<file path="config.mk">
export PLATFORM = asap7
export DESIGN_NAME = arm7tdmi_decode
export DESIGN_NICKNAME = d
export VERILOG_FILES = /design/src/rtl/arm7tdmi_decode.sv
export SDC_FILE = /design/constraint.sdc
export NUM_CORES = 1
export LEC_CHECK = 0
export ABC_AREA = 0
export BUFFER_PORTS_ARGS = -buffer_cell BUFx4_ASAP7_75t_R
export CAP_MARGIN = 10
export CORE_UTILIZATION = 30
export CORNER = TC
export CTS_CLUSTER_DIAMETER = 30
export DETAILED_ROUTE_END_ITERATION = 8
export GPL_TIMING_DRIVEN = 1
export MAX_ROUTING_LAYER = M5
export PLACE_DENSITY_LB_ADDON = 0.15
export SLEW_MARGIN = 20
export SYNTH_ARGS = -nofsm -noshare
export SYNTH_HDL_FRONTEND = slang
export SYNTH_SLANG_ARGS = --single-unit
</file>
<file path="constraint.sdc">
# times in ps, capacitances in fF
create_clock -name clk -period 590 [get_ports clk]
set_input_delay 118 -clock clk [delete_from_list [all_inputs] [get_ports clk]]
set_output_delay 118 -clock clk [all_outputs]
set_load 2 [all_outputs]
</file>
<file path="src/rtl/arm7tdmi_decode.sv">
// ARM7TDMI decode stage: classifies one ARM or Thumb instruction per cycle
// and registers the extracted operand fields with one cycle of latency.

package arm7tdmi_pkg;

    typedef enum logic [3:0] {
        COND_EQ, COND_NE, COND_CS, COND_CC, COND_MI, COND_PL, COND_VS, COND_VC,
        COND_HI, COND_LS, COND_GE, COND_LT, COND_GT, COND_LE, COND_AL, COND_NV
    } condition_t;

    typedef enum logic [3:0] {
        INSTR_DATA_PROC, INSTR_PSR_TRANSFER, INSTR_MUL, INSTR_MUL_LONG,
        INSTR_SINGLE_SWAP, INSTR_BRANCH_EX, INSTR_HALFWORD_DT, INSTR_SINGLE_DT,
        INSTR_BLOCK_DT, INSTR_BRANCH, INSTR_COPROCESSOR, INSTR_SWI
    } instr_type_t;

    typedef enum logic [3:0] {
        ALU_AND, ALU_EOR, ALU_SUB, ALU_RSB, ALU_ADD, ALU_ADC, ALU_SBC, ALU_RSC,
        ALU_TST, ALU_TEQ, ALU_CMP, ALU_CMN, ALU_ORR, ALU_MOV, ALU_BIC, ALU_MVN
    } alu_op_t;

    typedef enum logic [1:0] {
        SHIFT_LSL, SHIFT_LSR, SHIFT_ASR, SHIFT_ROR
    } shift_type_t;

    typedef enum logic [2:0] {
        CP_CDP, CP_MCR, CP_MRC, CP_LDC, CP_STC
    } cp_op_t;

    typedef enum logic [4:0] {
        THUMB_SHIFT, THUMB_ALU_IMM, THUMB_CMP_MOV_IMM, THUMB_ALU_REG,
        THUMB_ALU_HI, THUMB_PC_REL_LOAD, THUMB_LOAD_STORE_REG,
        THUMB_LOAD_STORE_IMM, THUMB_LOAD_STORE_HW, THUMB_LOAD_STORE_SP,
        THUMB_GET_REL_ADDR, THUMB_ADD_SP, THUMB_PUSH_POP,
        THUMB_LOAD_STORE_MULT, THUMB_SWI, THUMB_BRANCH_COND,
        THUMB_BRANCH_UNCOND, THUMB_BL_HIGH, THUMB_BL_LOW, THUMB_UNDEFINED
    } thumb_instr_type_t;

    typedef struct packed {
        condition_t        condition;
        instr_type_t       instr_type;
        alu_op_t           alu_op;
        logic [3:0]        rd;
        logic [3:0]        rn;
        logic [3:0]        rm;
        logic [11:0]       immediate;
        logic              imm_en;
        logic              set_flags;
        shift_type_t       shift_type;
        logic [4:0]        shift_amount;
        logic              shift_reg;
        logic [3:0]        shift_rs;
        logic              is_branch;
        logic              branch_link;
        logic [23:0]       branch_offset;
        logic              is_memory;
        logic              mem_load;
        logic              mem_byte;
        logic              mem_pre;
        logic              mem_up;
        logic              mem_writeback;
        logic              psr_to_reg;
        logic              psr_spsr;
        logic              psr_immediate;
        cp_op_t            cp_op;
        logic [3:0]        cp_num;
        logic [3:0]        cp_rd;
        logic [3:0]        cp_rn;
        logic [2:0]        cp_opcode1;
        logic [2:0]        cp_opcode2;
        logic              cp_load;
        thumb_instr_type_t thumb_instr_type;
        logic [2:0]        thumb_rd;
        logic [2:0]        thumb_rs;
        logic [2:0]        thumb_rn;
        logic [7:0]        thumb_imm8;
        logic [7:0]        thumb_offset8;
        logic [4:0]        thumb_imm5;
        logic [10:0]       thumb_offset11;
    } decode_t;

endpackage

module arm7tdmi_decode
    import arm7tdmi_pkg::*;
(
    input  logic              clk,
    input  logic              rst_n,
    input  logic [31:0]       instruction,
    input  logic [31:0]       pc_in,
    input  logic              instr_valid,
    input  logic              stall,
    input  logic              flush,
    input  logic              thumb_mode,
    output condition_t        condition,
    output instr_type_t       instr_type,
    output alu_op_t           alu_op,
    output logic [3:0]        rd,
    output logic [3:0]        rn,
    output logic [3:0]        rm,
    output logic [11:0]       immediate,
    output logic              imm_en,
    output logic              set_flags,
    output shift_type_t       shift_type,
    output logic [4:0]        shift_amount,
    output logic              shift_reg,
    output logic [3:0]        shift_rs,
    output logic              is_branch,
    output logic              branch_link,
    output logic [23:0]       branch_offset,
    output logic              is_memory,
    output logic              mem_load,
    output logic              mem_byte,
    output logic              mem_pre,
    output logic              mem_up,
    output logic              mem_writeback,
    output logic              psr_to_reg,
    output logic              psr_spsr,
    output logic              psr_immediate,
    output cp_op_t            cp_op,
    output logic [3:0]        cp_num,
    output logic [3:0]        cp_rd,
    output logic [3:0]        cp_rn,
    output logic [2:0]        cp_opcode1,
    output logic [2:0]        cp_opcode2,
    output logic              cp_load,
    output thumb_instr_type_t thumb_instr_type,
    output logic [2:0]        thumb_rd,
    output logic [2:0]        thumb_rs,
    output logic [2:0]        thumb_rn,
    output logic [7:0]        thumb_imm8,
    output logic [7:0]        thumb_offset8,
    output logic [4:0]        thumb_imm5,
    output logic [10:0]       thumb_offset11,
    output logic [31:0]       pc_out,
    output logic              decode_valid
);

    logic [31:0]       ins;
    logic [15:0]       hw;
    instr_type_t       arm_cls;
    thumb_instr_type_t thm_cls;
    logic              opnd;
    logic              mem;
    decode_t           dec_d;
    decode_t           dec_q;
    logic [31:0]       pc_q;
    logic              valid_q;

    assign ins = instruction;
    assign hw  = instruction[15:0];

    // ARM classes in priority order; the specific encodings sit inside
    // the broader data-processing space and must be matched first.
    always_comb begin
        arm_cls = INSTR_SWI;
        if (ins[27:4] == 24'h12FFF1)
            arm_cls = INSTR_BRANCH_EX;
        else if (ins[27:22] == 6'b000000 && ins[7:4] == 4'b1001)
            arm_cls = INSTR_MUL;
        else if (ins[27:23] == 5'b00001 && ins[7:4] == 4'b1001)
            arm_cls = INSTR_MUL_LONG;
        else if (ins[27:23] == 5'b00010 && ins[21:20] == 2'b00
                 && ins[11:4] == 8'h09)
            arm_cls = INSTR_SINGLE_SWAP;
        else if (ins[27:25] == 3'b000 && ins[7] && ins[4]
                 && ins[6:5] != 2'b00)
            arm_cls = INSTR_HALFWORD_DT;
        else if (ins[27:26] == 2'b00 && ins[24:23] == 2'b10 && !ins[20])
            arm_cls = INSTR_PSR_TRANSFER;
        else if (ins[27:26] == 2'b00)
            arm_cls = INSTR_DATA_PROC;
        else if (ins[27:26] == 2'b01)
            arm_cls = INSTR_SINGLE_DT;
        else if (ins[27:25] == 3'b100)
            arm_cls = INSTR_BLOCK_DT;
        else if (ins[27:25] == 3'b101)
            arm_cls = INSTR_BRANCH;
        else if (ins[27:25] == 3'b110 || ins[27:24] == 4'b1110)
            arm_cls = INSTR_COPROCESSOR;
    end

    always_comb begin
        thm_cls = THUMB_UNDEFINED;
        if (hw[15:11] == 5'b00011)
            thm_cls = THUMB_ALU_IMM;
        else if (hw[15:13] == 3'b000)
            thm_cls = THUMB_SHIFT;
        else if (hw[15:13] == 3'b001)
            thm_cls = THUMB_CMP_MOV_IMM;
        else if (hw[15:10] == 6'b010000)
            thm_cls = THUMB_ALU_REG;
        else if (hw[15:10] == 6'b010001)
            thm_cls = THUMB_ALU_HI;
        else if (hw[15:11] == 5'b01001)
            thm_cls = THUMB_PC_REL_LOAD;
        else if (hw[15:12] == 4'b0101)
            thm_cls = THUMB_LOAD_STORE_REG;
        else if (hw[15:13] == 3'b011)
            thm_cls = THUMB_LOAD_STORE_IMM;
        else if (hw[15:12] == 4'b1000)
            thm_cls = THUMB_LOAD_STORE_HW;
        else if (hw[15:12] == 4'b1001)
            thm_cls = THUMB_LOAD_STORE_SP;
        else if (hw[15:12] == 4'b1010)
            thm_cls = THUMB_GET_REL_ADDR;
        else if (hw[15:8] == 8'hB0)
            thm_cls = THUMB_ADD_SP;
        else if (hw[15:12] == 4'b1011 && hw[10:9] == 2'b10)
            thm_cls = THUMB_PUSH_POP;
        else if (hw[15:12] == 4'b1100)
            thm_cls = THUMB_LOAD_STORE_MULT;
        else if (hw[15:8] == 8'hDF)
            thm_cls = THUMB_SWI;
        else if (hw[15:12] == 4'b1101)
            thm_cls = THUMB_BRANCH_COND;
        else if (hw[15:11] == 5'b11100)
            thm_cls = THUMB_BRANCH_UNCOND;
        else if (hw[15:11] == 5'b11110)
            thm_cls = THUMB_BL_HIGH;
        else if (hw[15:11] == 5'b11111)
            thm_cls = THUMB_BL_LOW;
    end

    assign opnd = !(arm_cls inside {INSTR_BRANCH, INSTR_COPROCESSOR,
                                    INSTR_SWI});
    assign mem  = arm_cls inside {INSTR_SINGLE_DT, INSTR_BLOCK_DT,
                                  INSTR_HALFWORD_DT, INSTR_SINGLE_SWAP};

    always_comb begin
        dec_d = '0;
        if (!thumb_mode) begin
            dec_d.condition  = condition_t'(ins[31:28]);
            dec_d.instr_type = arm_cls;
            if (opnd) begin
                dec_d.rd           = ins[15:12];
                dec_d.rn           = ins[19:16];
                dec_d.rm           = ins[3:0];
                dec_d.immediate    = ins[11:0];
                dec_d.shift_type   = shift_type_t'(ins[6:5]);
                dec_d.shift_amount = ins[11:7];
                dec_d.shift_reg    = ins[4];
                dec_d.shift_rs     = ins[11:8];
            end
            if (mem) begin
                dec_d.is_memory     = 1'b1;
                dec_d.mem_load      = ins[20];
                dec_d.mem_byte      = ins[22];
                dec_d.mem_pre       = ins[24];
                dec_d.mem_up        = ins[23];
                dec_d.mem_writeback = ins[21];
            end
            unique case (arm_cls)
                INSTR_DATA_PROC: begin
                    dec_d.alu_op    = alu_op_t'(ins[24:21]);
                    dec_d.imm_en    = ins[25];
                    dec_d.set_flags = ins[20];
                end
                INSTR_MUL, INSTR_MUL_LONG: dec_d.set_flags = ins[20];
                INSTR_SINGLE_DT:   dec_d.imm_en = ~ins[25];
                INSTR_HALFWORD_DT: dec_d.imm_en = ins[22];
                INSTR_PSR_TRANSFER: begin
                    dec_d.psr_to_reg    = ~ins[21];
                    dec_d.psr_spsr      = ins[22];
                    dec_d.psr_immediate = ins[25];
                end
                INSTR_BRANCH_EX: dec_d.is_branch = 1'b1;
                INSTR_BRANCH: begin
                    dec_d.is_branch     = 1'b1;
                    dec_d.branch_link   = ins[24];
                    dec_d.branch_offset = ins[23:0];
                end
                INSTR_COPROCESSOR: begin
                    if (ins[27:25] == 3'b110)
                        dec_d.cp_op = ins[20] ? CP_LDC : CP_STC;
                    else if (!ins[4])
                        dec_d.cp_op = CP_CDP;
                    else
                        dec_d.cp_op = ins[20] ? CP_MRC : CP_MCR;
                    dec_d.cp_num     = ins[11:8];
                    dec_d.cp_rd      = ins[15:12];
                    dec_d.cp_rn      = ins[19:16];
                    dec_d.cp_opcode1 = ins[23:21];
                    dec_d.cp_opcode2 = ins[7:5];
                    dec_d.cp_load    = ins[20];
                end
                default: ;
            endcase
        end else begin
            dec_d.thumb_instr_type = thm_cls;
            dec_d.condition = (thm_cls == THUMB_BRANCH_COND)
                            ? condition_t'(hw[11:8]) : COND_AL;
            if (thm_cls inside {THUMB_CMP_MOV_IMM, THUMB_PC_REL_LOAD,
                                THUMB_LOAD_STORE_SP, THUMB_GET_REL_ADDR,
                                THUMB_LOAD_STORE_MULT})
                dec_d.thumb_rd = hw[10:8];
            else
                dec_d.thumb_rd = hw[2:0];
            dec_d.thumb_rs       = hw[5:3];
            dec_d.thumb_rn       = hw[8:6];
            dec_d.thumb_imm8     = hw[7:0];
            dec_d.thumb_offset8  = hw[7:0];
            dec_d.thumb_imm5     = hw[10:6];
            dec_d.thumb_offset11 = hw[10:0];
        end
    end

    always_ff @(posedge clk) begin
        if (rst_n) begin
            dec_q   <= '0;
            pc_q    <= '0;
            valid_q <= 1'b0;
        end else if (flush) begin
            valid_q <= 1'b0;
        end else if (!stall) begin
            dec_q   <= dec_d;
            pc_q    <= pc_in;
            valid_q <= instr_valid;
        end
    end

    assign condition        = dec_q.condition;
    assign instr_type       = dec_q.instr_type;
    assign alu_op           = dec_q.alu_op;
    assign rd               = dec_q.rd;
    assign rn               = dec_q.rn;
    assign rm               = dec_q.rm;
    assign immediate        = dec_q.immediate;
    assign imm_en           = dec_q.imm_en;
    assign set_flags        = dec_q.set_flags;
    assign shift_type       = dec_q.shift_type;
    assign shift_amount     = dec_q.shift_amount;
    assign shift_reg        = dec_q.shift_reg;
    assign shift_rs         = dec_q.shift_rs;
    assign is_branch        = dec_q.is_branch;
    assign branch_link      = dec_q.branch_link;
    assign branch_offset    = dec_q.branch_offset;
    assign is_memory        = dec_q.is_memory;
    assign mem_load         = dec_q.mem_load;
    assign mem_byte         = dec_q.mem_byte;
    assign mem_pre          = dec_q.mem_pre;
    assign mem_up           = dec_q.mem_up;
    assign mem_writeback    = dec_q.mem_writeback;
    assign psr_to_reg       = dec_q.psr_to_reg;
    assign psr_spsr         = dec_q.psr_spsr;
    assign psr_immediate    = dec_q.psr_immediate;
    assign cp_op            = dec_q.cp_op;
    assign cp_num           = dec_q.cp_num;
    assign cp_rd            = dec_q.cp_rd;
    assign cp_rn            = dec_q.cp_rn;
    assign cp_opcode1       = dec_q.cp_opcode1;
    assign cp_opcode2       = dec_q.cp_opcode2;
    assign cp_load          = dec_q.cp_load;
    assign thumb_instr_type = dec_q.thumb_instr_type;
    assign thumb_rd         = dec_q.thumb_rd;
    assign thumb_rs         = dec_q.thumb_rs;
    assign thumb_rn         = dec_q.thumb_rn;
    assign thumb_imm8       = dec_q.thumb_imm8;
    assign thumb_offset8    = dec_q.thumb_offset8;
    assign thumb_imm5       = dec_q.thumb_imm5;
    assign thumb_offset11   = dec_q.thumb_offset11;
    assign pc_out           = pc_q;
    assign decode_valid     = valid_q;

endmodule

</file>
<file path="asap7_excerpts/config.mk">
# Some lines of asap7/config.mk
# The design's config.mk overrides what is set with ?=.
export DONT_USE_CELLS          = *x1p*_ASAP7* *xp*_ASAP7*
export DONT_USE_CELLS          += SDF* ICG*
export IO_PLACER_H             ?= M4
export IO_PLACER_V             ?= M5
export MIN_ROUTING_LAYER       ?= M2
export MIN_CLK_ROUTING_LAYER   ?= M4
export MAX_ROUTING_LAYER       ?= M7
</file>
<file path="asap7_excerpts/tech.lef">
# Some lines of asap7/lef/asap7_tech_1x_201209.lef
LAYER M2
  TYPE ROUTING ;
  DIRECTION HORIZONTAL ;
  WIDTH 0.018 ;
  PITCH 0.045 0.036 ;
END M2
LAYER M3
  TYPE ROUTING ;
  DIRECTION VERTICAL ;
  PITCH 0.036 ;
  WIDTH 0.018 ;
END M3
LAYER M4
  TYPE ROUTING ;
  DIRECTION HORIZONTAL ;
  PITCH 0.048 ;
  WIDTH 0.024 ;
END M4
LAYER M5
  TYPE ROUTING ;
  DIRECTION VERTICAL ;
  PITCH 0.048 ;
  WIDTH 0.024 ;
END M5
LAYER M6
  TYPE ROUTING ;
  DIRECTION HORIZONTAL ;
  PITCH 0.064 ;
  WIDTH 0.032 ;
END M6
LAYER M7
  TYPE ROUTING ;
  DIRECTION VERTICAL ;
  PITCH 0.064 ;
  WIDTH 0.032 ;
  TYPE ROUTING ;
  DIRECTION VERTICAL ;
END M7
# Some lines of asap7/lef/asap7sc7p5t_28_R_1x_220121a.lef
SITE asap7sc7p5t
  CLASS CORE ;
  SIZE 0.054 BY 0.270 ;
END asap7sc7p5t
</file>
<file path="asap7_excerpts/setRC.tcl">
# Some lines of asap7/setRC.tcl
# Resistance in kohm and capacitance in fF, per um of wire. Final timing uses extracted values instead.
set_layer_rc -layer M2 -resistance 4.62311E-02 -capacitance 1.84542E-01
set_layer_rc -layer M3 -resistance 3.63251E-02 -capacitance 1.53955E-01
set_layer_rc -layer M4 -resistance 2.03083E-02 -capacitance 1.89434E-01
set_layer_rc -layer M5 -resistance 1.93005E-02 -capacitance 1.71593E-01
set_layer_rc -layer M6 -resistance 1.18619E-02 -capacitance 1.76146E-01
set_layer_rc -layer M7 -resistance 1.25311E-02 -capacitance 1.47030E-01
set_wire_rc -signal -resistance 3.23151E-02 -capacitance 1.73323E-01
set_wire_rc -clock -resistance 5.13971E-02 -capacitance 1.44549E-01
</file>
<file path="asap7_excerpts/cells.lib">
/* An excerpt, not the whole library; the values are those that the flow read. Cells: for some kinds
   of gate, the type with the most instances after synthesis of the first run. Some cells of the
   worst setup path after layout of the first run are included. Delay tables are given for some arcs
   of that path. All files have the units and conditions of the first. Other cells, attributes and
   tables are omitted. */
/* asap7/lib/NLDM/asap7sc7p5t_INVBUF_RVT_TT_nldm_220122.lib.gz */
library (asap7sc7p5t_INVBUF_RVT_TT_nldm_211120) {
  delay_model : table_lookup;
  capacitive_load_unit (1,ff);
  leakage_power_unit : "1pW";
  time_unit : "1ps";
  voltage_unit : "1V";
  input_threshold_pct_fall : 50;
  input_threshold_pct_rise : 50;
  nom_temperature : 25;
  nom_voltage : 0.7;
  output_threshold_pct_fall : 50;
  output_threshold_pct_rise : 50;
  slew_lower_threshold_pct_fall : 10;
  slew_lower_threshold_pct_rise : 10;
  slew_upper_threshold_pct_fall : 90;
  slew_upper_threshold_pct_rise : 90;
  operating_conditions (PVT_0P7V_25C) {
    process : 1;
    temperature : 25;
    voltage : 0.7;
  }
  lu_table_template (delay_template_7x7_x1) {
    variable_1 : input_net_transition;
    variable_2 : total_output_net_capacitance;
  }
  cell (BUFx2_ASAP7_75t_R) {
    area : 0.0729;
    leakage_power () {
      value : 136.426;
    }
    pin (Y) {
      direction : output;
      function : "A";
      max_capacitance : 92.16;
    }
    pin (A) {
      direction : input;
      capacitance : 0.534279;
      rise_capacitance : 0.534279;
      fall_capacitance : 0.53423;
    }
  }
  cell (BUFx3_ASAP7_75t_R) {
    area : 0.08748;
    pin (Y) {
      direction : output;
      function : "A";
      max_capacitance : 92.16;
      timing () {
        related_pin : "A";
        timing_sense : positive_unate;
        timing_type : combinational;
        cell_rise (delay_template_7x7_x1) {
          index_1 ("5, 10, 20, 40, 80, 160, 320");
          index_2 ("1.44, 2.88, 5.76, 11.52, 23.04, 46.08, 92.16");
          values ( \
            "15.3359, 17.743, 21.9643, 29.8402, 45.2127, 75.7325, 136.685", \
            "17.108, 19.5031, 23.7218, 31.6066, 46.9681, 77.5072, 138.462", \
            "20.3993, 22.7706, 26.961, 34.7612, 50.1283, 80.6707, 141.619", \
            "25.6271, 28.069, 32.3295, 40.228, 55.5787, 85.9752, 146.954", \
            "32.6833, 35.2581, 39.5581, 47.4627, 62.842, 93.3083, 154.336", \
            "41.9449, 44.8229, 49.3642, 57.2867, 72.6131, 103.187, 164.469", \
            "53.6869, 56.99, 62.0785, 70.2437, 85.4655, 115.86, 176.886" \
          );
        }
      }
    }
    pin (A) {
      direction : input;
      capacitance : 0.62959;
      rise_capacitance : 0.62959;
      fall_capacitance : 0.629566;
    }
  }
  cell (INVx1_ASAP7_75t_R) {
    area : 0.04374;
    leakage_power () {
      value : 51.1588;
    }
    pin (Y) {
      direction : output;
      function : "!A";
      max_capacitance : 46.08;
    }
    pin (A) {
      direction : input;
      capacitance : 0.619928;
      rise_capacitance : 0.619928;
      fall_capacitance : 0.619647;
    }
  }
}
/* asap7/lib/NLDM/asap7sc7p5t_SEQ_RVT_TT_nldm_220123.lib */
library (asap7sc7p5t_SEQ_RVT_TT_nldm_220123) {
  cell (DFFHQNx1_ASAP7_75t_R) {
    area : 0.2916;
    leakage_power () {
      value : 229.737;
    }
    pin (QN) {
      direction : output;
      function : "IQN";
      max_capacitance : 46.08;
    }
    pin (CLK) {
      direction : input;
      capacitance : 0.474736;
      rise_capacitance : 0.474467;
      fall_capacitance : 0.474736;
    }
    pin (D) {
      direction : input;
      capacitance : 0.558822;
      rise_capacitance : 0.558822;
      fall_capacitance : 0.555706;
    }
    ff (IQN,IQNN) {
      clocked_on : "CLK";
      next_state : "!D";
    }
  }
}
/* asap7/lib/NLDM/asap7sc7p5t_SIMPLE_RVT_TT_nldm_211120.lib.gz */
library (asap7sc7p5t_SIMPLE_RVT_TT_nldm_211120) {
  lu_table_template (delay_template_7x7_x1) {
    variable_1 : input_net_transition;
    variable_2 : total_output_net_capacitance;
  }
  cell (AND2x2_ASAP7_75t_R) {
    area : 0.08748;
    leakage_power () {
      value : 149.786;
    }
    pin (Y) {
      direction : output;
      function : "(A * B)";
      max_capacitance : 92.16;
      timing () {
        related_pin : "B";
        timing_sense : positive_unate;
        timing_type : combinational;
        cell_rise (delay_template_7x7_x1) {
          index_1 ("5, 10, 20, 40, 80, 160, 320");
          index_2 ("1.44, 2.88, 5.76, 11.52, 23.04, 46.08, 92.16");
          values ( \
            "19.3874, 22.9997, 29.2926, 41.028, 63.9819, 109.645, 200.823", \
            "21.042, 24.6474, 30.9179, 42.684, 65.5665, 111.298, 202.421", \
            "24.0901, 27.6689, 33.958, 45.7099, 68.6626, 114.338, 205.529", \
            "29.1856, 32.8519, 39.2134, 50.9233, 73.883, 119.549, 210.757", \
            "35.9253, 39.6315, 46.0417, 57.8838, 80.9535, 126.654, 217.862", \
            "44.7857, 48.6958, 55.1477, 66.9493, 90.0904, 136.087, 227.247", \
            "55.5272, 59.9823, 66.7524, 78.5316, 101.355, 147.208, 238.648" \
          );
        }
      }
    }
    pin (A) {
      direction : input;
      capacitance : 0.483326;
      rise_capacitance : 0.483326;
      fall_capacitance : 0.470103;
    }
    pin (B) {
      direction : input;
      capacitance : 0.526322;
      rise_capacitance : 0.526025;
      fall_capacitance : 0.526322;
    }
  }
  cell (OR3x1_ASAP7_75t_R) {
    area : 0.08748;
    leakage_power () {
      value : 98.7865;
    }
    pin (Y) {
      direction : output;
      function : "(A) + (B) + (C)";
      max_capacitance : 46.08;
    }
    pin (A) {
      direction : input;
      capacitance : 0.591509;
      rise_capacitance : 0.591509;
      fall_capacitance : 0.589412;
    }
    pin (B) {
      direction : input;
      capacitance : 0.553062;
      rise_capacitance : 0.541743;
      fall_capacitance : 0.553062;
    }
    pin (C) {
      direction : input;
      capacitance : 0.553348;
      rise_capacitance : 0.540973;
      fall_capacitance : 0.553348;
    }
  }
}
</file>
# After elaboration in Yosys (flattened, before gate mapping)
# Cells that the tools add are included.
[word_totals] ff_bits=186 input_bits=70 output_inout_bits=186 elab_cells=168
[classes] n_eq_ne=47 n_mux=49 bitwise=4 n_reduce_logical=26
[ops] operator="$mux 103" count=1
[ops] operator="$mux 5" count=16
[ops] operator="$eq 4x4->1 const B" count=12
[ops] operator="$mux 46" count=1
[ops] operator="$mux 4" count=11
[ops] operator="$eq 5x4->1 const B" count=5
[ops] operator="$mux 25" count=1
[ops] operator="$eq 24x21->1 const B" count=1
[ops] operator="$mux 24" count=1
[ops] operator="$mux 22" count=1
[ops] operator="$eq 4x3->1 const B" count=5
[ops] operator="$eq 8x8->1 const B" count=2
[ops] operator="$eq 5x2->1 const B" count=3
[ops] operator="$eq 5x5->1 const B" count=3
[ops] operator="$eq 6x5->1 const B" count=2
[ops] operator="$mux 12" count=1
[ops] operator="$mux 2" count=6
[ops] operator="$mux 3" count=4
[ops] operator="$logic_and 1x1->1" count=10
[ops] operator="$eq 3x3->1 const B" count=3
[ops] operator="$eq 4x2->1 const B" count=2
[ops] operator="$eq 8x4->1 const B" count=1
[ops] operator="$logic_not 3->1" count=2
[ops] operator="$logic_not 6->1" count=1
[ops] operator="other kinds (22)" count=31

# Longest topological paths before layout
# Gate-level depths: netlist of the first run.
[logic_depth] depth_word=24 mapped_depth=8

# Worst setup path before layout of the first run
# No wires, ideal clock.
[synth_path] path_type="input-to-reg" from="input port instruction[11]" to="register dec_q (netlist bit rd[0])" t_arrival_ps=338.2 required_time_ps=569.7 slack_ps=231.5 cell_stages=8 path_buffers=2 cell_sequence="BUFx6f > OR4x1 > OR5x1 > AOI21x1 > OA211x2 > OA21x2 > BUFx6f > AO32x2"
[synth_between] elab_chain_cells=10
[synth_rtl] element="from (decl)" line_no="89" source="input logic [31:0] instruction,"
[synth_rtl] element="$eq 8x4->1" line_no="164" source="&& ins[11:4] == 8'h09)"
[synth_rtl] element="$logic_and 1x1->1" line_no="164"
[synth_rtl] element="$mux 4" line_no="163" source="else if (ins[27:23] == 5'b00010 && ins[21:20] == 2'b00"
[synth_rtl] element="$mux 4" line_no="161" source="else if (ins[27:23] == 5'b00001 && ins[7:4] == 4'b1001)"
[synth_rtl] element="$mux 4" line_no="159" source="else if (ins[27:22] == 6'b000000 && ins[7:4] == 4'b1001)"
[synth_rtl] element="$mux 4 *" line_no="157" source="if (ins[27:4] == 24'h12FFF1)"
[synth_rtl] element="$eq 4x4->1" line_no="225" source="assign opnd = !(arm_cls inside {INSTR_BRANCH, INSTR_COPROCESSOR,"
[synth_rtl] element="$reduce_bool 3->1 *" line_no="225"
[synth_rtl] element="$mux 24 *" line_no="235" source="if (opnd) begin"
[synth_rtl] element="$mux 103 *" line_no="232" source="if (!thumb_mode) begin"
[synth_rtl] element="to (signal assigned)" line_no="310" source="dec_q <= '0;"
[synth_rtl] element="to (signal assigned)" line_no="316" source="dec_q <= dec_d;"
[synth_rtl] element="to (decl)" line_no="146" source="decode_t dec_q;"
# Every way passes the cells marked *; elsewhere a longest branch is shown, timed or not.
# A chain may end at the register's enable or synchronous reset.

# Worst setup path after layout of the first run
[layout_path] from="input port stall" to="register dec_q (netlist bit branch_offset[0])"
[layout_between] elab_chain_cells=2
[layout_rtl] element="from (decl)" line_no="92" source="input logic stall,"
[layout_rtl] element="$not 1->1 (no source line)"
[layout_rtl] element="$reduce_and 2->1 (no source line)"
# Every way passes these cells.

# Cells and area after synthesis of the first run, for the excerpt's cell types
[synth_cell_usage] cell_type="INVx1" count=170 total_area_um2=7.436
[synth_cell_usage] cell_type="DFFHQNx1" count=143 total_area_um2=41.699
[synth_cell_usage] cell_type="BUFx2" count=91 total_area_um2=6.634
[synth_cell_usage] cell_type="AND2x2" count=72 total_area_um2=6.299
[synth_cell_usage] cell_type="OR3x1" count=57 total_area_um2=4.986
[synth_cell_usage] cell_type="BUFx3" count=1 total_area_um2=0.087
[synth_cell_usage] cell_type="types not in the excerpt (23)" count=275 total_area_um2=31.070
[synth_cell_usage] cell_type="total" count=809 total_area_um2=98.211

# Slew, load and delay along the final worst setup path of the first run
# Loads are pin plus wire capacitance. Wire resistance can move a delay away from a plain table lookup.
[layout_launch] path_type="input-to-reg" port_arrival_ps=118.0
[layout_arcs] cell_type="BUFx4" arc="A->Y" edge_in_out="rise->rise" input_wire_delay_ps=0.0 in_slew_ps=0.1 load_cap_fF=27.42 arc_delay_ps=44.1
[layout_arcs] cell_type="OR2x2" arc="A->Y" edge_in_out="rise->rise" input_wire_delay_ps=8.0 in_slew_ps=76.6 load_cap_fF=20.71 arc_delay_ps=69.6
[layout_arcs] cell_type="BUFx3" arc="A->Y" edge_in_out="rise->rise" input_wire_delay_ps=6.1 in_slew_ps=107.2 load_cap_fF=37.20 arc_delay_ps=73.3
[layout_arcs] cell_type="AO22x1" arc="A2->Y" edge_in_out="rise->rise" input_wire_delay_ps=22.1 in_slew_ps=142.1 load_cap_fF=0.59 arc_delay_ps=46.8
[layout_arcs] cell_type="AND2x2" arc="B->Y" edge_in_out="rise->rise" input_wire_delay_ps=0.0 in_slew_ps=14.8 load_cap_fF=0.65 arc_delay_ps=20.5
[layout_path_end] t_arrival_ps=408.8 required_time_ps=656.4 slack_ps=247.6

==> results of run 1 <==
[layout by cell type, fill, tap and decap left out]
| cell type | netlist | layout |
|---|---|---|
| CKINVDCx5p33 | 0 | 1 |
| AO32x1 | 14 | 14 |
| AND5x1 | 2 | 2 |
| INVx1 | 170 | 169 |
| AND3x1 | 20 | 20 |
| OR2x2 | 6 | 6 |
| BUFx4 | 0 | 256 |
| AND2x2 | 72 | 72 |
| BUFx10 | 0 | 20 |
| AO32x2 | 24 | 24 |
| INVx6 | 0 | 1 |
| OR3x1 | 57 | 57 |
| OA22x2 | 4 | 4 |
| AO21x1 | 26 | 26 |
| AO22x1 | 9 | 9 |
| BUFx2 | 91 | 1 |
| OA21x2 | 22 | 22 |
| BUFx3 | 1 | 1 |
| AO21x2 | 1 | 1 |
| INVx3 | 0 | 4 |
| OR4x1 | 4 | 4 |
| AOI22x1 | 2 | 2 |
| AOI21x1 | 3 | 3 |
| OR5x1 | 7 | 7 |
| AND4x2 | 1 | 1 |
| INVx5 | 0 | 3 |
| BUFx24 | 0 | 2 |
| DFFHQNx1 | 143 | 143 |
| OAI22x1 | 39 | 39 |
| OA211x2 | 41 | 41 |
| NOR2x1 | 17 | 17 |
| NAND3x1 | 1 | 1 |
| NAND2x1 | 16 | 16 |
| BUFx6f | 3 | 2 |
| AND4x1 | 4 | 4 |
[per-stage QoR]
stage	worst slack [ps]	hold WS (ps)	cells	utilization
finish	247.6	63.30	1127	0.3932
global route	246.7	56.61	1127	0.3932
CTS	262.0	60.02	1127	0.3932
detailed placement	172.6	64.09	1096	0.3749
global placement	173.0	63.11	1096	0.3749
floorplan	231.5	64.70	809	-
[power breakdown]
group	switching (W)	internal, W	leakage (nW)
sequential	0.00000271	0.000298	31.6
combinational	0.0000497	0.0000466	96.5
clock	0.000124	0.000182	8.36
[metal layers]
layer  track usage  vias up
M7               -        -
M6               -        0
M5         0.03900        0
M4         0.03672      167
M3          0.1330      472
M2          0.1887     3935
M1               -     2990
[area by class of cell]
class | instances | area, µm²
tap | 132 | 3.849
clock inverter | 8 | 0.9623
fill | 1604 | 195.0
multi-input combinational | 392 | 40.87
sequential | 143 | 41.70
inverter | 170 | 7.465
timing repair buffer | 259 | 26.61
clock buffer | 23 | 4.928
[worst reg2reg max path, stage delays in order, from the launching register on]
cell and delay [ps]:
DFFHQNx1 49, INVx1 25, AO21x1 23, AND2x2 20
[cells by family (layout without fill, tap and decap cells)]
family	Yosys count	in the layout	synth area share
AND/OR/NAND/NOR	207	207	0.1893
AO/OA/AOI/OAI	185	185	0.2268
buffers and inverters	274	460	0.1593
flip-flops	143	143	0.4246
[worst min path at each step]
stage | endpoint | start | slack [ps]
final | rn[0] | instruction[16] | 63
after detailed placement | psr_spsr | psr_spsr | 64
after global placement | psr_to_reg | psr_to_reg | 63
after global routing | rn[0] | instruction[16] | 57
after CTS | cp_load | rst_n | 60
after floorplan | cp_op[1] | cp_op[1] | 65
==> impl_metrics.csv, run 1 <==
group,metric,value,unit
run_status,outcome,"finished clean",
critical_path,cp-endpoint,"branch_offset[0]",
hold_path,min_path_cells,2,
synth,ys_seq_area_frac,0.4246,
clock_tree,ctsHoldBuffers,0,
synth,yosysWarnings,1,
clock_tree,cts_resized,0,
clock_tree,postCtsSetupBuffers,0,
drt,routed_wl,2700,µm
final_layout,final_area,126.4,µm²
placement,place_area,120.5,µm²
critical_path,cp_num_cells,5,
floorplan,die_y,20.09,µm
clock_tree,cts-root-to-sink-buffers,2,
floorplan,start_util,0.3056,
synth,synth_area_leaders,"DFFHQNx1 (42%), INVx1 (7.6%), BUFx2 (6.8%)",
clock_tree,clk_latency,86,ps
drt,drc,0,
clock_tree,cts-root-buf,"BUFx4",
power,power.leakage,136.5,nW
critical_path,r2r-start,"thumb_rn[0]",
synth,ys_types,29,
critical_path,ff2ff_setup_slack,464,ps
final_layout,largest_register_ffs,32,
final_layout,area_growth,28.68,%
placement,io_buffers,255,
floorplan,die-width,20.09,µm
drt,m2_length,1160,µm
floorplan,rows,66,
critical_path,rr_endpoint,"thumb_rn[0]",
sta,skew,0,ps
synth,netlist.area_leader.share,0.4246,
final_layout,drive_gt1_frac,0.4643,
floorplan,io_pins,256,
synth,synth_area_leader_cell,"DFFHQNx1",
critical_path,path_cells,"BUFx4, OR2x2, BUFx3, AO22x1, AND2x2",
synth,netlist_area,98.21,µm²
global_route,grt_pass1_vias,7075,
critical_path,crit_slowest_cell,"BUFx3",
sta,fin_crit,342.4,ps
synth,avgSynthCellArea,0.1214,µm²
drt,wl_per_cell,2.396,µm
placement,dpl.hpwl,1994,µm
critical_path,cp-start-kind,"input pin",
clock_tree,clk_pin_slew_worst_paths,18,ps
critical_path,crit_arrival,409,ps
synth,syn_inst,809,
global_route,grt_pass1_wl,3989,µm
final_layout,num-nets-final,1053,
critical_path,critPathLaunch,"stall",
global_route,grt_max_degree,77,
floorplan,floorplan.die_area,403.7,µm²
drt,dr.max_layer_used,"M5",
synth,synth_top_flop_cell,"DFFHQNx1",
drt,routed_via_density,6.712,
sta,finalSetupTns,0,ps
hold_path,hold_path_class,"in2reg",
synth,async_flop_share,0,
synth,synthesis.nets,879,
power,peakVddDrop,0.001686,V
critical_path,cp-end-kind,"flop",
sta,finalSetupViolations,0,
sta,max_slew_margin,0.3584,
critical_path,cpPeakStageDelay,73,ps
drt,route.m4.wl,256,µm
synth,synthTopCellsByCount,"INVx1 (170), DFFHQNx1 (143), BUFx2 (91)",
floorplan,core-area,321.4,µm²
clock_tree,cts.sinks,143,
clock_tree,cts_max_level,4,
power,power.density,5564,mW/mm²
critical_path,cp_max_fo,53,
critical_path,crit_family,"buffers and inverters",
global_route,grt_use_total,0.1041,
power,finalPower,0.0007032,W
synth,synthMostInstantiatedCell,"INVx1",
sta,fmax,2921,MHz
placement,gp_congestion,0.5800,
drt,postRouteAntennaNets,0,
final_layout,diodes,0,
flow_run,drv_cap,0,
clock_tree,cts_buffers,17,
sta,rsz0062_at_grt,"no",
drt,first_iter_violations,115,
sta,drv_slew,0,
drt,m3_length,1093,µm
sta,hold_violations,0,
critical_path,crit_type,"in2reg",
clock_tree,cts_tree,"built",
drt,first_pass_iters,4,
critical_path,reg2reg_depth,3,
critical_path,cp.buffers_inverters,2,
sta,tightest_slew,205.3,ps
synth,ys_ff_latch,143,
sta,fin_crit_sh,0.5803,
drt,vias,7564,
global_route,overflow,0,
critical_path,required,656,ps
No activity file was read; power rests on OpenSTA's default activity.
==> run 2: changes to the inputs <==
==> constraint.sdc (replaced) <==
# times in ps, capacitances in fF
create_clock -name clk -period 280 [get_ports clk]
set_input_delay 56 -clock clk [delete_from_list [all_inputs] [get_ports clk]]
set_output_delay 56 -clock clk [all_outputs]
set_load 2 [all_outputs]
==> impl_metrics.csv, run 2 (same netlist as run 1, synthesis figures left out) <==
group,metric,value,unit
floorplan,io_pins,256,
sta,hold_violations,0,
critical_path,crit_type,"reg2out",
critical_path,crit_slowest_cell,"DFFHQNx1",
floorplan,start_util,0.3056,
sta,finalSetupViolations,0,
critical_path,required,224,ps
run_status,outcome,"finished clean",
global_route,overflow,0,
critical_path,crit_arrival,195,ps
power,power.leakage,144.5,nW
final_layout,area_growth,34.75,%
sta,skew,0,ps
placement,dpl.hpwl,2154,µm
power,finalPower,0.001467,W
sta,max_slew_margin,0.7204,
final_layout,final_common_cell,"BUFx4",
drt,routed_via_density,6.603,
drt,vias,7897,
sta,tightest_slew,89.46,ps
critical_path,reg2reg_depth,3,
drt,m3_length,1148,µm
critical_path,cp-end-kind,"primary output",
floorplan,core-area,321.4,µm²
clock_tree,clk_latency,85,ps
placement,io_buffers,255,
clock_tree,cts_max_level,4,
flow_run,drv_cap,0,
critical_path,cpPeakStageDelay,51,ps
drt,postRouteAntennaNets,0,
drt,first_pass_iters,4,
clock_tree,cts-root-to-sink-buffers,2,
clock_tree,postCtsSetupBuffers,0,
floorplan,die_y,20.09,µm
drt,drc,0,
global_route,grt_pass1_vias,7345,
sta,drv_slew,0,
clock_tree,cts_tree,"built",
global_route,grt_use_total,0.1085,
sta,fmax,3991,MHz
drt,first_iter_violations,175,
global_route,grt_pass1_wl,4167,µm
drt,m2_length,1271,µm
floorplan,floorplan.die_area,403.7,µm²
critical_path,ff2ff_setup_slack,155,ps
drt,wl_per_cell,2.341,µm
floorplan,rows,66,
final_layout,mostFrequentLayoutCells,"BUFx4 (256), INVx1 (169), DFFHQNx1 (143)",
placement,gp_congestion,0.6023,
clock_tree,ctsHoldBuffers,4,
final_layout,diodes,0,
drt,routed_wl,2800,µm
power,peakVddDrop,0.003431,V
clock_tree,clk_pin_slew_worst_paths,17,ps
final_layout,final_area,132.3,µm²
critical_path,cp.buffers_inverters,2,
global_route,grt_max_degree,40,
final_layout,drive_gt1_frac,0.4991,
critical_path,path_cells,"INVx1, BUFx4",
placement,place_area,126.5,µm²
sta,rsz0062_at_grt,"no",
final_layout,num-nets-final,1123,
clock_tree,cts_resized,0,
floorplan,die-width,20.09,µm
critical_path,cp_max_fo,6,
clock_tree,cts_buffers,17,
drt,route.m4.wl,210,µm
power,power.density,11090,mW/mm²
final_layout,largest_register_ffs,32,
hold_path,hold_path_class,"in2reg",
clock_tree,cts.sinks,143,
critical_path,crit_family,"buffers and inverters",
critical_path,cp-start-kind,"flop",
critical_path,cp_num_cells,2,
sta,fin_crit,250.6,ps
sta,fin_crit_sh,0.8950,
clock_tree,cts-root-buf,"BUFx4",
hold_path,min_path_cells,2,
-- run 2: changes by cell type in the layout (fill, tap and decap cells not counted), moves of 2 or more --
cell | before | now
INVx5 | 3 | 0
BUFx4f | 0 | 2
BUFx6f | 2 | 12
BUFx2 | 1 | 8
INVx3 | 4 | 9
BUFx3 | 1 | 53
BUFx10 | 20 | 18
-- run 2: worst paths after layout --
kind                                   from            to
worst min register to register       imm_en        imm_en
worst max-delay path            thumb_rn[1]   thumb_rn[1]
worst max register to register  thumb_rn[1]   thumb_rn[1]
worst min-delay path            instr_valid  decode_valid
-- run 2: final cells by class --
cell class	instances	area [µm²]
fill	1632	189.1
clock inverter	8	0.5832
inverter	170	7.465
tap	132	3.849
multi-input combinational	392	40.87
sequential	143	41.70
timing repair buffer	329	33.20
clock buffer	22	4.680
-- run 2: per-stage QoR --
step                        util  std cells  worst slack, ps  TNS (ps)  hold WS (ps)
after floorplan                -        809           -9.865    -225.1         62.95
after global placement    0.3936       1158           -48.80     -1426         64.98
after detailed placement  0.3936       1158           -50.74     -1439         65.85
after CTS                 0.4109       1192            26.13         0        0.1943
after global routing      0.4118       1196            16.00         0         6.176
final                     0.4118       1196            29.41         0         12.12
-- run 2: power by group --
part	switching, W	total, W	leakage [nW]	internal (W)
combinational	0.000111	0.000228	105	0.000117
clock	0.000245	0.000604	7.66	0.000359
sequential	0.00000574	0.000635	31.6	0.000629
total	0.000361	0.00147	144	0.00111
-- run 2: per-layer routing --
layer | vias to the layer above | track usage | share of wire
M2 | 4150 | 0.2056 | 0.45
M6 | 0 | - | 0
M3 | 459 | 0.1410 | 0.41
M1 | 3129 | - | -
M7 | - | - | 0
M4 | 159 | 0.03001 | 0.075
M5 | 0 | 0.03590 | 0.061
==> run 3: changes to the inputs <==
--- a/config.mk
+++ b/config.mk
@@ -6,8 +6,11 @@
 export NUM_CORES = 1
 export LEC_CHECK = 0
 export ABC_AREA = 0
+export ABC_CLOCK_PERIOD_IN_PS = 280
 export BUFFER_PORTS_ARGS = -buffer_cell BUFx4_ASAP7_75t_R
 export CAP_MARGIN = 10
+export CELL_PAD_IN_SITES_DETAIL_PLACEMENT = 0
+export CELL_PAD_IN_SITES_GLOBAL_PLACEMENT = 1
 export CORE_UTILIZATION = 30
 export CORNER = TC
 export CTS_CLUSTER_DIAMETER = 30
==> impl_metrics.csv, run 3 (same netlist as run 1, synthesis figures left out) <==
group,metric,value,unit
final_layout,multiInputGateArea,40.87,µm²
floorplan,io_pins,256,
run_status,outcome,"finished clean",
hold_path,hold_path_class,"in2reg",
final_layout,mostFrequentLayoutCells,"BUFx4 (256), INVx1 (169), DFFHQNx1 (143)",
power,power.density,11110,mW/mm²
critical_path,r2r-start,"thumb_rn[1]",
flow_run,drv_cap,0,
global_route,grt_use_total,0.1089,
drt,wl_per_cell,2.356,µm
clock_tree,cts-root-to-sink-buffers,2,
sta,skew,0,ps
clock_tree,cts_buffers,17,
drt,postRouteAntennaNets,0,
critical_path,cp_max_fo,6,
power,finalPower,0.001468,W
drt,route.m4.wl,220,µm
placement,dpl.hpwl,2160,µm
clock_tree,cts_resized,0,
sta,finalSetupViolations,0,
critical_path,rr_endpoint,"thumb_rn[1]",
clock_tree,clk_latency,85,ps
critical_path,cp-start-kind,"flop",
critical_path,crit_type,"reg2out",
floorplan,die-width,20.09,µm
global_route,grt_pass1_wl,4211,µm
drt,routed_via_density,6.537,
placement,gp_congestion,0.6024,
critical_path,cp-endpoint,"thumb_offset8[7]",
placement,io_buffers,255,
critical_path,required,224,ps
clock_tree,clk_pin_slew_worst_paths,16,ps
placement,place_area,126.3,µm²
floorplan,start_util,0.3056,
drt,m3_length,1161,µm
power,power.leakage,144.1,nW
sta,fin_crit_sh,0.9045,
sta,fmax,3949,MHz
final_layout,diodes,0,
sta,tightest_slew,89.65,ps
floorplan,floorplan.die_area,403.7,µm²
drt,first_iter_violations,149,
clock_tree,cts-root-buf,"BUFx4",
sta,max_slew_margin,0.7198,
global_route,grt_max_degree,39,
final_layout,largest_register_ffs,32,
clock_tree,cts_tree,"built",
floorplan,rows,66,
global_route,overflow,0,
final_layout,drive_gt1_frac,0.4986,
critical_path,ff2ff_setup_slack,153,ps
final_layout,final_common_cell,"BUFx4",
drt,drc,0,
drt,routed_wl,2815,µm
final_layout,fillers,1660,
critical_path,critPathLaunch,"thumb_rn[1]",
clock_tree,cts_max_level,4,
clock_tree,cts.sinks,143,
final_layout,area_growth,34.50,%
critical_path,reg2reg_depth,3,
sta,fin_crit,253.3,ps
power,peakVddDrop,0.003345,V
critical_path,crit_arrival,197,ps
drt,m2_length,1277,µm
sta,hold_violations,0,
floorplan,die_y,20.09,µm
critical_path,cp-end-kind,"primary output",
sta,drv_slew,0,
global_route,grt_pass1_vias,7291,
final_layout,num-nets-final,1121,
floorplan,core-area,321.4,µm²
drt,first_pass_iters,4,
sta,rsz0062_at_grt,"no",
final_layout,final_area,132.1,µm²
drt,vias,7812,
final_layout,final-seq-area,41.70,µm²
-- run 3: cell count changes in the layout (fill, tap and decap cells not counted) --
cell	delta
BUFx10	+2
BUFx2	-1
BUFx24	-1
BUFx3	+3
BUFx4f	+1
BUFx6f	-3
INVx3	-4
INVx5	+2
-- run 3: routing by layer --
layer  GRT usage  part of all wire  vias up
M1             -                 -     3126
M2        0.2080              0.45     4085
M5       0.03060             0.055        0
M7             -                 0        -
M6             -                 0        0
M4       0.03202             0.078      163
M3        0.1428              0.41      438
-- run 3: what timing repair did --
item	CTS	global route
hold buffers	3	3
endpoints found under the hold margin	8	3
setup buffers	0	0
-- run 3: area by class of cell --
type / count / area share
Clock inverter: 6 / 0.003753
Clock buffer: 25 / 0.03664
Inverter: 170 / 0.05651
Sequential cell: 143 / 0.3157
Multi-Input combinational cell: 392 / 0.3094
Tap cell: 132 / 0.02914
Timing Repair Buffer: 327 / 0.2489
-- run 3: metrics by stage --
stage	TNS (ps)	utilization	hold WS [ps]	cells	worst slack [ps]
2_1_floorplan	-225.1	-	62.95	809	-9.865
3_3_place_gp	-1415	0.3930	64.43	1158	-48.24
3_5_place_dp	-1417	0.3930	64.66	1158	-49.10
4_1_cts	0	0.4103	0.3836	1192	24.00
5_1_grt	0	0.4110	0.4936	1195	16.27
6_report	0	0.4110	6.187	1195	26.75
-- run 3: report_power, final --
group / leakage [nW] / switching [W] / internal [W]
sequential: 31.6 / 0.00000580 / 0.000629
combinational: 105 / 0.000110 / 0.000116
clock: 7.71 / 0.000245 / 0.000362
total: 144 / 0.000361 / 0.00111
-- run 3: how the worst min path moves through the flow --
stage	slack, ps	depth (start not counted)	from	to
5_1_grt	0.5	2	instruction[0]	rm[0]
3_5_place_dp	65	2	imm_en	imm_en
3_3_place_gp	64	2	imm_en	imm_en
2_1_floorplan	63	1	instruction[22]	mem_byte
6_report	6	2	instruction[0]	rm[0]
4_1_cts	0.4	2	instruction[3]	immediate[3]
-- run 3: critical path: stages, from the launching register on --
cell	delay (ps)
DFFHQNx1	50
INVx1	26
BUFx4	36
